==> src/rtl/serial_adder16_pkg.sv <==
// Shared types and constants for the nibble-serial adder.
package serial_adder16_pkg;

   localparam int NIBBLE_W = 4;

   typedef enum logic [1:0] {
      IDLE = 2'd0,
      RUN  = 2'd1,
      DONE = 2'd2
   } state_t;

endpackage

==> src/rtl/serial_adder16_adder4_bit.sv <==
// Purely combinational 4-bit adder slice used once per nibble by serial_adder16.
module adder4_bit
   import serial_adder16_pkg::*;
(
   input  logic [NIBBLE_W-1:0] a,
   input  logic [NIBBLE_W-1:0] b,
   input  logic                carryIn,
   output logic [NIBBLE_W-1:0] sum,
   output logic                carryOut
);

   logic [NIBBLE_W:0] total;

   assign total    = {1'b0, a} + {1'b0, b} + {{NIBBLE_W{1'b0}}, carryIn};
   assign sum      = total[NIBBLE_W-1:0];
   assign carryOut = total[NIBBLE_W];

endmodule

==> src/rtl/serial_adder16.sv <==
// Nibble-serial WIDTH-bit adder with valid/ready handshakes on both sides.
module serial_adder16
   import serial_adder16_pkg::*;
#(
   parameter int WIDTH = 16
) (
   input  logic             clock,
   input  logic             reset,
   input  logic             io_in_valid,
   output logic             io_in_ready,
   input  logic [WIDTH-1:0] io_a,
   input  logic [WIDTH-1:0] io_b,
   input  logic             io_carryIn,
   output logic             io_out_valid,
   input  logic             io_out_ready,
   output logic [WIDTH-1:0] io_sum,
   output logic             io_carryOut
);

   localparam int NNIB  = WIDTH / NIBBLE_W;
   localparam int CNT_W = $clog2(NNIB);
   localparam int IDX_W = $clog2(WIDTH);
   localparam logic [CNT_W-1:0] LAST_NIB = CNT_W'(NNIB - 1);

   state_t state, state_nxt;

   logic [WIDTH-1:0]    a_q, b_q, sum_q;
   logic                carry_q, cout_q;
   logic [CNT_W-1:0]    cnt;
   logic [IDX_W-1:0]    bit_lo;
   logic [NIBBLE_W-1:0] nib_a, nib_b, nib_sum;
   logic                nib_cout;
   logic                accept, last_nib;

   assign bit_lo   = {cnt, 2'b00};
   assign nib_a    = a_q[bit_lo +: NIBBLE_W];
   assign nib_b    = b_q[bit_lo +: NIBBLE_W];
   assign accept   = io_in_valid & io_in_ready;
   assign last_nib = (cnt == LAST_NIB);

   adder4_bit u_adder4 (
      .a        (nib_a),
      .b        (nib_b),
      .carryIn  (carry_q),
      .sum      (nib_sum),
      .carryOut (nib_cout)
   );

   always_ff @(posedge clock or negedge reset) begin
      if (!reset) state <= IDLE;
      else        state <= state_nxt;
   end

   always_comb begin
      state_nxt    = state;
      io_in_ready  = 1'b0;
      io_out_valid = 1'b0;
      case (state)
         IDLE: begin
            io_in_ready = 1'b1;
            if (io_in_valid) state_nxt = RUN;
         end
         RUN: begin
            if (last_nib) state_nxt = DONE;
         end
         DONE: begin
            io_out_valid = 1'b1;
            if (io_out_ready) state_nxt = IDLE;
         end
         default: state_nxt = IDLE;
      endcase
   end

   // Operands are captured only on accept so input changes during RUN are ignored.
   always_ff @(posedge clock or negedge reset) begin
      if (!reset) begin
         a_q     <= '0;
         b_q     <= '0;
         carry_q <= 1'b0;
         cnt     <= '0;
         sum_q   <= '0;
         cout_q  <= 1'b0;
      end else if (accept) begin
         a_q     <= io_a;
         b_q     <= io_b;
         carry_q <= io_carryIn;
         cnt     <= '0;
      end else if (state == RUN) begin
         sum_q[bit_lo +: NIBBLE_W] <= nib_sum;
         carry_q                   <= nib_cout;
         if (last_nib) cout_q <= nib_cout;
         else          cnt    <= cnt + 1'b1;
      end
   end

   assign io_sum      = sum_q;
   assign io_carryOut = cout_q;

endmodule

==> config.mk <==
export PLATFORM = asap7
export DESIGN_NAME = serial_adder16
export DESIGN_NICKNAME = d
export VERILOG_FILES = /design/src/rtl/serial_adder16_pkg.sv /design/src/rtl/serial_adder16_adder4_bit.sv /design/src/rtl/serial_adder16.sv
export SDC_FILE = /design/constraint.sdc
export NUM_CORES = 1
export LEC_CHECK = 0
export BUFFER_PORTS_ARGS = -buffer_cell BUFx2_ASAP7_75t_R
export CORE_ASPECT_RATIO = 0.75
export CORE_MARGIN = 1
export CORE_UTILIZATION = 61
export CORNER = WC
export DETAILED_ROUTE_END_ITERATION = 6
export PLACE_DENSITY = 0.91
export SETUP_SLACK_MARGIN = 30.0
export SLEW_MARGIN = 15
export SYNTH_ARGS = -nofsm -noshare
export SYNTH_HDL_FRONTEND = slang
export SYNTH_SLANG_ARGS = --single-unit
==> constraint.sdc <==
# times in ps, capacitances in fF
create_clock -name clock -period 1560 [get_ports clock]
set_input_delay 78 -clock clock [delete_from_list [all_inputs] [get_ports clock]]
set_output_delay 78 -clock clock [all_outputs]
set_load 0.5 [all_outputs]
Yosys cells after proc, flatten, opt, wreduce, memory -nomap -nowiden
Cells that the tools add are included.
Cells by class
  bitwise gates (word level): 2
  $add $sub $neg: 4
  equality and inequality tests: 7
  reduce and logical (&&, ||, !) cells: 6
  muxes and demuxes: 12
  shifts and indexed selects: 4
Operators by type and width (number)
  $shiftx A16 B5 Y4: 2
  $bwmux W16: 1
  $shift A4 B6 Y16 const A: 1
  $shiftx A4 B6 Y16: 1
  $mux W2: 6
  $ne A2 B2 Y1 const B: 4
  $neg A4 Y6: 1
  $pmux W2 S3: 1
  $reduce_and A3 Y1: 2
  $add A4 B4 Y5: 1
  $add A5 B1 Y5: 1
  $eq A2 B2 Y1 const B: 2
  $mux W1: 4
  $reduce_and A2 Y1: 2
  $add A2 B1 Y2 const B: 1
  $eq A2 B1 Y1 const B: 1
  $logic_not A2 Y1: 1
  $reduce_bool A2 Y1: 1
  $and A1 B1 Y1: 1
  $not A1 Y1: 1
Word-level totals
  output and inout port bits: 19
  bits in registers: 54

Logic depth before layout (Yosys ltp)
Gate-level depths: netlist of run 1.
  depth in word-level cells: 5
  depth in mapped cells: 12
  mapped depth without buffers: 10

By module
From an unflattened synthesis of run 1, not the netlist that was laid out.
Unflattened totals
  cells, all modules: 278
  area total of the unflattened synthesis: 42.005 um2
Modules (own cells, without submodules)
  serial_adder16: cells an instance 264, area each 40.212 um2, instances 1, sequential area each 20.470 um2
  adder4_bit: cells an instance 14, area each 1.793 um2, instances 1, sequential area each 0.000 um2

Least setup slack after synthesis of run 1
OpenSTA, ideal clock, no wires.
  path kind: register to register
  start point: register cnt[1]
  end point: register sum_q[1] (netlist: io_sum[1])
  required time: 1525.0 ps
  setup slack: 941.8 ps
  data arrival time: 583.3 ps
  setup time: 35.0 ps
  clock period less this slack: 618.2 ps
  cell stages (with the launch flop): 12
  cell sequence: DFFASRHQNx1 BUFx12f BUFx12f BUFx2 AND2x2 AO21x1 OA21x2 FAx1 INVx1 FAx1 AND4x1 AO21x1
On the way
  longest elaborated chain between the ends: 5
  elaborated cells between the ends (all ways): 8
  classes of those cells: add/sub (3); shift (4); mux (1)
RTL lines
  from (decl): line serial_adder16.sv:29  | logic [CNT_W-1:0] cnt;
  from (signal assigned): line serial_adder16.sv:92  | else cnt <= cnt + 1'b1;
  $shiftx A16 B5 Y4 (on tied branches): line serial_adder16.sv:36, serial_adder16.sv:37
  $add A4 B4 Y5: line serial_adder16_adder4_bit.sv:14  | assign total = {1'b0, a} + {1'b0, b} + {{NIBBLE_W{1'b0}}, carryIn};
  $add A5 B1 Y5: line serial_adder16_adder4_bit.sv:14
  $shiftx A4 B6 Y16: line serial_adder16.sv:89  | sum_q[bit_lo +: NIBBLE_W] <= nib_sum;
  $bwmux W16 (*): line serial_adder16.sv:89
  to (signal, indexed assignment): line serial_adder16.sv:89
  to (decl): line serial_adder16.sv:27  | logic [WIDTH-1:0] a_q, b_q, sum_q;
Every way passes the cells marked *; elsewhere a longest branch is shown, timed or not.
A chain may end at the register's enable or synchronous reset.

Final worst setup path of run 1
Same ends and word-level chain as after synthesis.

==> flow_summary.yaml, run 1 <==
run_status:
  outcome: "finished clean"
finish:
  final_area_um2: 47.9
  fin_util_pct: 75.5
  insertedDiodeCount: 0
  drive_above_1_share_pct: 33.2
  area_growth_syn_to_layout_pct: 17.0
  final_nets: 421
synthesis:
  synthTopCellsByArea: "DFFASRHQNx1 50%, AO21x1 9.2%, NAND2x1 5.3%"
  synthCells: 280
  synth-adder-area-share_pct: 1.64
  ys_seq_elements: 54
  synth_comb_area_leader: "compound AO/OA/AOI/OAI gates"
  netlist_top_cells_count: "54 x DFFASRHQNx1, 43 x AO21x1, 38 x INVx1, 25 x NAND2x1, 22 x NOR2x1"
  yosys.area.top_type: "DFFASRHQNx1"
  synth_area_per_cell_um2: 0.146
  synth_cell_types: 30
  post-synth-top-count-cell: "DFFASRHQNx1"
  synth_ff_type: "DFFASRHQNx1"
  synth_compound_area_share_pct: 20.0
  synth.cell_area_um2: 40.9
  synthArstFlopShare_pct: 100
  synth_top_area_share_pct: 50.0
  synth-simple-area-share_pct: 18.9
  synth-seq-area-share_pct: 50.0
  synthXorXnorAreaFrac_pct: 1.25
  yosysWarnings: 1
cts:
  cts_tree: "done"
  postCtsResizedCells: 0
  clkSinkCount: 54
  holdBufCountCts: 0
  cts-htree-levels: 2
  clk_pin_slew_worst_paths_ps: 65
  cts_setup_buffers: 0
  cts_buffers: 5
  clk_latency_ps: 85
  cts_root_buffer: "BUFx2"
  cts_buffer_depth: 2
timing:
  min_period_ps: 696
  fin_worst_skew_ps: 8.90
  slew_violations: 0
  setup_viol: 0
  worst_slew_pin_slew_ps: 209
  setup_tns_ps: 0
  report.final.hold_viol_count: 0
  max_freq_ghz: 1.44
  slew_headroom_pct: 34.7
  period_share_pct: 44.6
  hold_ws_ps: 5.37
  grt_setup_unrepaired: "false"
worst_setup_path:
  startpoint_type: "flip-flop"
  crit_type: "flip-flop to flip-flop"
  reg2reg_depth: 9
  worstPathRequired_ps: 1619
  cp-end-kind: "flip-flop"
  cp_max_fo: 34
  r2r-end: "io_sum[1]$_DFFE_PN0P_"
  critPathArrivalTime_ps: 756
  rrSetupSlack_ps: 864
  r2r_start: "cnt[1]$_DFFE_PN0P_"
route:
  via_count: 2800
  ant_nets: 0
  detailroute.wirelength.m4_um: 96
  drt-pass1-iter-count: 4
  wl_m3_um: 351
  drt-total-wl_um: 735
  wl_per_cell_um: 1.70
  wl_m2_um: 260
  drc_errors: 0
  first_iter_violations: 88
  via_per_inst: 6.48
run:
  maxCapViolCount: 0
global_routing:
  grt.total_usage_pct: 8.98
  grt-ovfl-total: 0
  grt_pass1_wl_mm: 1.20
  grt_pass1_vias: 2578
  grt_start_max_net_pins: 42
die:
  fp.coreArea_um2: 63.4
  die_h_um: 9.09
  num_rows: 25
  die_w_um: 11.5
  initial_core_util_pct: 64.5
  dieArea_um2: 104
  io_pins: 56
place:
  io_buffers: 55
  routabilityCongestion: 0.577
  dp_hpwl_um: 576
  dpl_cell_area_um2: 47.4
power_and_ir_drop:
  powerDensity_mw_per_mm2: 4160
  power_leakage_nw: 396
  ir_worst_vdd_v: 0.00152
worst_hold_path:
  hold_class: "primary input to async pin"
-- cell families after synthesis --
logic type	count (synthesis)
DFF	54
adders and majority gates	4
and+or+nand+nor	84
AOI/OAI and AO/OA	79
other	1
buffers and inverters	55
xor gates and xnor gates	3
-- critical path: stages, from the launching register on --
cell and delay [ps]:
DFFASRHQNx1 118, BUFx2 117, INVx2 60, AO21x1 44, OA21x2 41, FAx1 51
INVx1 36, FAx1 109, AND4x1 63, AO21x1 26
-- final cells by class --
class / count / area, µm²
clock buffers: 7 / 0.510
fillers: 347 / 15.6
inverters: 39 / 1.72
multi-input cells: 170 / 17.1
flip-flops and latches: 54 / 20.5
well taps: 50 / 1.46
tie cells: 54 / 2.36
repair buffers: 58 / 4.24
-- sequential cells by signal (all words and copies together), names as in the netlist --
register and flops:
io_carryOut 1, carry_q 1, state 2, b_q 16
cnt 2, a_q 16, io_sum 16
-- layout by cell type (no fill, tap or decap), types with 2 or more instances in the layout --
| cell | Yosys | layout |
|---|---|---|
| BUFx2 | 13 | 64 |
| DFFASRHQNx1 | 54 | 54 |
| TIEHIx1 | 1 | 54 |
| AO21x1 | 43 | 43 |
| INVx1 | 38 | 38 |
| NAND2x1 | 25 | 25 |
| NOR2x1 | 22 | 22 |
| AND2x2 | 18 | 18 |
| OA21x2 | 15 | 15 |
| OA211x2 | 13 | 13 |
| OR3x1 | 6 | 6 |
| OR2x2 | 4 | 4 |
| OA31x2 | 4 | 4 |
| AND3x1 | 2 | 2 |
| XNOR2x1 | 2 | 2 |
| OAI21x1 | 2 | 2 |
| MAJx2 | 2 | 2 |
| AND4x1 | 2 | 2 |
| FAx1 | 2 | 2 |
-- where the power goes --
part           switching, mW  internal (mW)
Clock                0.00894        0.00355
Combinational         0.0574         0.0605
Sequential            0.0120         0.0564
-- worst max path at each step --
stage | cells after the start | end | from
global route | 9 | io_sum[1]$_DFFE_PN0P_ | cnt[1]$_DFFE_PN0P_
finish | 9 | io_sum[1]$_DFFE_PN0P_ | cnt[1]$_DFFE_PN0P_
global placement | 9 | io_sum[1]$_DFFE_PN0P_ | cnt[1]$_DFFE_PN0P_
CTS | 9 | io_sum[1]$_DFFE_PN0P_ | cnt[1]$_DFFE_PN0P_
floorplan | 11 | io_sum[1]$_DFFE_PN0P_ | cnt[1]$_DFFE_PN0P_
detailed placement | 9 | io_sum[1]$_DFFE_PN0P_ | cnt[1]$_DFFE_PN0P_
-- per-layer routing --
metal  share of wire, %  GRT usage, %
M2                   35          20.8
M3                   48          17.0
M4                   13          3.45
M7                    0             0
M6                    0             0
M5                  3.7          2.87
-- through the flow --
stage	instances	setup WS, ps	power, mW
after floorplan	333	942	0.173
after global placement	425	888	0.184
after detailed placement	425	875	0.187
after CTS	432	867	0.199
after global routing	432	836	0.207
final	432	864	0.199
Note: power is estimated with default switching activity, not from simulation.
==> inputs of run 2 (changes only) <==
--- a/config.mk
+++ b/config.mk
@@ -8,10 +8,10 @@
 export BUFFER_PORTS_ARGS = -buffer_cell BUFx2_ASAP7_75t_R
 export CORE_ASPECT_RATIO = 0.75
 export CORE_MARGIN = 1
-export CORE_UTILIZATION = 61
+export CORE_UTILIZATION = 51
 export CORNER = WC
 export DETAILED_ROUTE_END_ITERATION = 6
-export PLACE_DENSITY = 0.91
+export PLACE_DENSITY = 0.82
 export SETUP_SLACK_MARGIN = 30.0
 export SLEW_MARGIN = 15
 export SYNTH_ARGS = -nofsm -noshare
==> constraint.sdc (replaced) <==
# times in ps, capacitances in fF
create_clock -name clock -period 640 [get_ports clock]
set_input_delay 32 -clock clock [delete_from_list [all_inputs] [get_ports clock]]
set_output_delay 32 -clock clock [all_outputs]
set_load 0.5 [all_outputs]
==> run 2 against run 1 <==
  * Die area is 16% higher
  * Hold slack better by 4.8 ps
  * Clock skew is 0.86 ps higher
  * Sequential cell count stayed put
  * Clock-buffer cell count is 1 higher
  * Non-clock buffer count is 62 higher
  * Sequential share of layout area is 4.1 points lower
  * Final cell count is 16% higher
  * Cell area is 11% higher
  * Global-route usage is 0.75 points lower
  * Largest cell class unchanged
  * Largest power group unchanged
==> flow_summary.yaml, run 2 (synthesized netlist as in run 1, its figures left out) <==
route:
  first_iter_violations: 80
  via_count: 3036
  via_per_inst: 6.06
  drc_errors: 0
  drt-total-wl_um: 785
  ant_nets: 0
  drt-pass1-iter-count: 4
  wl_per_cell_um: 1.57
power_and_ir_drop:
  powerDensity_mw_per_mm2: 9520
  finalPower_uw: 504
  power_leakage_nw: 463
  ir_worst_vdd_v: 0.00448
die:
  die_w_um: 12.3
  io_pins: 56
  num_rows: 28
  die_h_um: 9.76
  initial_core_util_pct: 52.5
  fp.coreArea_um2: 78.0
  dieArea_um2: 120
finish:
  insertedDiodeCount: 0
  area_growth_syn_to_layout_pct: 29.2
  final_nets: 483
  final_area_um2: 52.9
  drive_above_1_share_pct: 42.7
  fin_util_pct: 67.8
  mostFrequentLayoutCells: "125 x BUFx2, 54 x DFFASRHQNx1, 54 x TIEHIx1"
  final_common_cell: "BUFx2"
run_status:
  outcome: "finished clean"
global_routing:
  grt_start_max_net_pins: 41
  grt_pass1_wl_mm: 1.32
  grt_pass1_vias: 2930
  grt-ovfl-total: 0
  grt.total_usage_pct: 8.23
worst_setup_path:
  rrSetupSlack_ps: 75
  worstPathCellList: "AND2x2, AO21x1, OA21x2, FAx1, INVx1, FAx1, MAJx2, MAJx2, AO221x1"
  r2r-end: "carry_q$_DFFE_PN0P_"
  r2r_start: "cnt[1]$_DFFE_PN0P_"
  critPathMaxStageDelay_ps: 148
  startpoint_type: "flip-flop"
  cp-end-kind: "flip-flop"
  cp-startpoint: "cnt[1]$_DFFE_PN0P_"
  endpoint: "carry_q$_DFFE_PN0P_"
  reg2reg_depth: 9
  crit_type: "flip-flop to flip-flop"
  worstPathRequired_ps: 703
  critPathArrivalTime_ps: 628
  cp_slowest_cell: "DFFASRHQNx1"
  cp_max_fo: 9
cts:
  postCtsResizedCells: 0
  cts_buffer_depth: 2
  cts_buffers: 5
  clkSinkCount: 54
  cts_tree: "done"
  cts_root_buffer: "BUFx2"
  clk_latency_ps: 86
  cts_setup_buffers: 0
  clk_pin_slew_worst_paths_ps: 73
  cts-htree-levels: 2
place:
  place_ws_ps: 82.3
  io_buffers: 55
  dpl_cell_area_um2: 47.9
  dp_hpwl_um: 577
  routabilityCongestion: 0.549
timing:
  worst_slew_pin_slew_ps: 184
  setup_tns_ps: 0
  max_freq_ghz: 1.77
  min_period_ps: 565
  period_share_pct: 88.3
  grt_setup_unrepaired: "false"
  setup_viol: 0
  slew_violations: 0
  fin_worst_skew_ps: 9.77
  report.final.hold_viol_count: 0
  slew_headroom_pct: 42.6
  fin_ws_ps: 74.8
worst_hold_path:
  hold_class: "primary input to flip-flop"
run:
  maxCapViolCount: 0
-- run 2: worst min path at each step --
stage | from | end | slack, ps | cells past startpoint
floorplan | reset | a_q[0]$_DFFE_PN0P_ | 4 | 0
global placement | io_b[0] | b_q[0]$_DFFE_PN0P_ | 68 | 2
detailed placement | io_a[12] | a_q[12]$_DFFE_PN0P_ | 69 | 2
CTS | io_out_ready | state[1]$_DFFE_PN0P_ | 0.6 | 4
global route | io_b[13] | b_q[13]$_DFFE_PN0P_ | 5 | 4
finish | io_b[14] | b_q[14]$_DFFE_PN0P_ | 10 | 4
-- run 2: per-stage QoR --
stage / hold WS [ps] / instances
2_1_floorplan: 3.75 / 333
3_3_place_gp: 68.2 / 435
3_5_place_dp: 68.5 / 435
4_1_cts: 0.648 / 500
5_1_grt: 5.03 / 501
6_report: 10.2 / 501
-- run 2: what timing repair did --
action,4_1_cts,5_1_grt
hold buffers,57,1
endpoints found under the hold margin,62,1
setup endpoints to repair,0,0
-- run 2: cell type report --
class	instances	area, µm²
clock buffer	8	0.816
fill	433	25.1
inverter	39	1.72
multi-input combinational	170	17.1
sequential	54	20.5
tap	56	1.63
tie	54	2.36
timing repair buffer	120	8.79
-- run 2: metal layers --
| metal | up-vias | global-route usage [%] | wire, µm |
|---|---|---|---|
| M3 | 191 | 16.1 | 375 |
| M5 | 0 | 2.32 | 26 |
| M2 | 1644 | 19.0 | 292 |
| M4 | 30 | 2.96 | 91 |
| M1 | 1171 | - | - |
| M7 | - | 0 | 0 |
| M6 | 0 | 0 | 0 |
-- run 2: power by group --
part / total, mW / internal, mW / leakage (nW) / switching [mW]
clock: 0.0399 / 0.0167 / 13.2 / 0.0231
combinational: 0.297 / 0.155 / 320 / 0.142
sequential: 0.167 / 0.138 / 130 / 0.0291
total: 0.504 / 0.309 / 463 / 0.194
-- run 2: worst max-delay path, delay by kind of cell, from the launching register on --
| kind | cells | cell delay (ps) |
|---|---|---|
| fa+ha+maj | 4 | 193 |
| flops | 1 | 148 |
| compound gates | 3 | 111 |
| simple gates | 1 | 55 |
| buf+inv | 1 | 34 |
==> inputs of run 3 (changes only) <==
--- a/config.mk
+++ b/config.mk
@@ -5,13 +5,13 @@
 export SDC_FILE = /design/constraint.sdc
 export NUM_CORES = 1
 export LEC_CHECK = 0
-export BUFFER_PORTS_ARGS = -buffer_cell BUFx2_ASAP7_75t_R
 export CORE_ASPECT_RATIO = 0.75
 export CORE_MARGIN = 1
-export CORE_UTILIZATION = 51
+export CORE_UTILIZATION = 57
 export CORNER = WC
 export DETAILED_ROUTE_END_ITERATION = 6
-export PLACE_DENSITY = 0.82
+export DONT_BUFFER_PORTS = 1
+export PLACE_DENSITY = 0.78
 export SETUP_SLACK_MARGIN = 30.0
 export SLEW_MARGIN = 15
 export SYNTH_ARGS = -nofsm -noshare
==> run 3 against run 2 <==
  * Global-route usage rose by 0.59 points
  * Cell area fell by 2.6%
  * Core utilization rose by 7.6 points
  * Clock power barely moved
  * Wire length fell by 2.4%
==> flow_summary.yaml, run 3 (synthesized netlist as in run 1, its figures left out) <==
worst_setup_path:
  r2r-end: "carry_q$_DFFE_PN0P_"
  worstPathRequired_ps: 699
  cp_slowest_cell: "DFFASRHQNx1"
  r2r_start: "cnt[1]$_DFFE_PN0P_"
  critPathMaxStageDelay_ps: 149
  worstPathCellList: "BUFx2, NAND2x1, OA211x2, NOR2x1, FAx1, MAJx2, MAJx2, AO221x1, BUFx2"
  startpoint_type: "flip-flop"
  cp-end-kind: "flip-flop"
  cp_max_fo: 22
  worst_path_dominant_cell_family: "flip-flops"
  reg2reg_depth: 9
  path_depth: 9
  crit_type: "flip-flop to flip-flop"
  crit_buf_inv: 2
  critPathArrivalTime_ps: 649
  rrSetupSlack_ps: 50
run_status:
  outcome: "finished clean"
finish:
  final_area_um2: 51.5
  insertedDiodeCount: 0
  area_growth_syn_to_layout_pct: 25.8
  final_common_cell: "BUFx2"
  final_nets: 463
  mostFrequentLayoutCells: "103 x BUFx2, 54 x DFFASRHQNx1, 54 x TIEHIx1"
  drive_above_1_share_pct: 40.0
route:
  wl_per_cell_um: 1.61
  drc_errors: 0
  drt-total-wl_um: 766
  via_per_inst: 6.12
  drt-pass1-iter-count: 4
  ant_nets: 0
  first_iter_violations: 118
  via_count: 2921
power_and_ir_drop:
  ir_worst_vdd_v: 0.00345
  swShare_pct: 38.2
  p_sw_uw: 195
  intPower_uw: 315
  power_leakage_nw: 460
  comb_power_share_pct: 59.7
  powerDensity_mw_per_mm2: 9900
  clkPwrFrac_pct: 7.8
  sequentialPowerShare_pct: 32.6
worst_hold_path:
  min_delay_worst_endpoint: "b_q[7]$_DFFE_PN0P_"
  min_from: "io_b[7]"
  hold_class: "primary input to flip-flop"
  whs_path_depth: 4
cts:
  cts-htree-levels: 2
  cts_buffer_depth: 2
  cts_buffers: 5
  clk_pin_slew_worst_paths_ps: 72
  clk_latency_ps: 86
  clkSinkCount: 54
  cts_root_buffer: "BUFx2"
  cts_tree: "done"
global_routing:
  grt_start_max_net_pins: 55
  grt_pass1_wl_mm: 1.26
  grt_pass1_vias: 2769
  grt.total_usage_pct: 8.82
  grt-ovfl-total: 0
die:
  num_rows: 26
  die_h_um: 9.34
  initial_core_util_pct: 60.0
  dieArea_um2: 110
  fp.coreArea_um2: 68.2
  io_pins: 56
  die_w_um: 11.8
place:
  dpl_cell_area_um2: 43.6
  place_ws_ps: 87.9
  routabilityCongestion: 0.529
  io_buffers: 0
  dp_hpwl_um: 506
timing:
  max_freq_ghz: 1.69
  min_period_ps: 590
  fin_ws_ps: 50.0
  period_share_pct: 92.2
  slew_violations: 0
  fin_worst_skew_ps: 10.7
  worst_slew_pin_slew_ps: 175
  setup_tns_ps: 0
  report.final.hold_viol_count: 0
  setup_viol: 0
  slew_headroom_pct: 45.2
  grt_setup_unrepaired: "false"
run:
  maxCapViolCount: 0
run 3: repair_timing:
item / in CTS / in global routing
hold endpoints to repair: 88 / 2
setup buffers: 0 / 0
hold buffers: 92 / 2
run 3: cell type report:
type | instances | area (µm²)
Clock buffer | 8 | 0.816
Sequential cell | 54 | 20.5
Multi-Input combinational cell | 170 | 17.1
Tap cell | 52 | 1.52
Tie cell | 54 | 2.36
Timing Repair Buffer | 100 | 7.51
Inverter | 39 | 1.72
Fill cell | 341 | 16.7
run 3: worst max-delay path by stage:
stage / from / end / slack (ps)
floorplan: cnt[1]$_DFFE_PN0P_ / io_sum[1]$_DFFE_PN0P_ / 32
global placement: cnt[1]$_DFFE_PN0P_ / carry_q$_DFFE_PN0P_ / 100
detailed placement: cnt[1]$_DFFE_PN0P_ / carry_q$_DFFE_PN0P_ / 88
CTS: cnt[1]$_DFFE_PN0P_ / carry_q$_DFFE_PN0P_ / 50
global route: cnt[1]$_DFFE_PN0P_ / carry_q$_DFFE_PN0P_ / 33
finish: cnt[1]$_DFFE_PN0P_ / carry_q$_DFFE_PN0P_ / 50
run 3: worst reg2reg max path, stage by stage (launching register included):
cell	delay, ps
DFFASRHQNx1	149
BUFx2	93
NAND2x1	43
OA211x2	53
NOR2x1	28
FAx1	48
MAJx2	51
MAJx2	36
AO221x1	36
BUFx2	28
run 3: power by group through the flow:
stage	Clock, mW	Combinational (mW)	Sequential, mW
global placement	0	0.269	0.168
CTS	0.0398	0.303	0.166
finish	0.0396	0.304	0.166
global route	0.0419	0.319	0.169
detailed placement	0	0.273	0.168
floorplan	0	0.258	0.162
run 3: metal layers:
metal  global-route usage (%)  wire [µm]  vias to the layer above
M2                       21.0        282                     1577
M1                          -          -                     1131
M5                       2.32         27                        0
M6                          0          0                        0
M3                       16.8        361                      184
M4                       3.28         95                       29
M7                          0          0                        -
run 3: per-stage QoR:
step / hold slack, ps / util (%) / cells / power, mW
floorplan: 3.75 / - / 333 / 0.420
global placement: 5.34 / 63.9 / 375 / 0.437
detailed placement: 5.12 / 63.9 / 375 / 0.441
CTS: 0.320 / 75.3 / 475 / 0.509
global route: 7.47 / 75.5 / 477 / 0.530
finish: 12.6 / 75.5 / 477 / 0.510
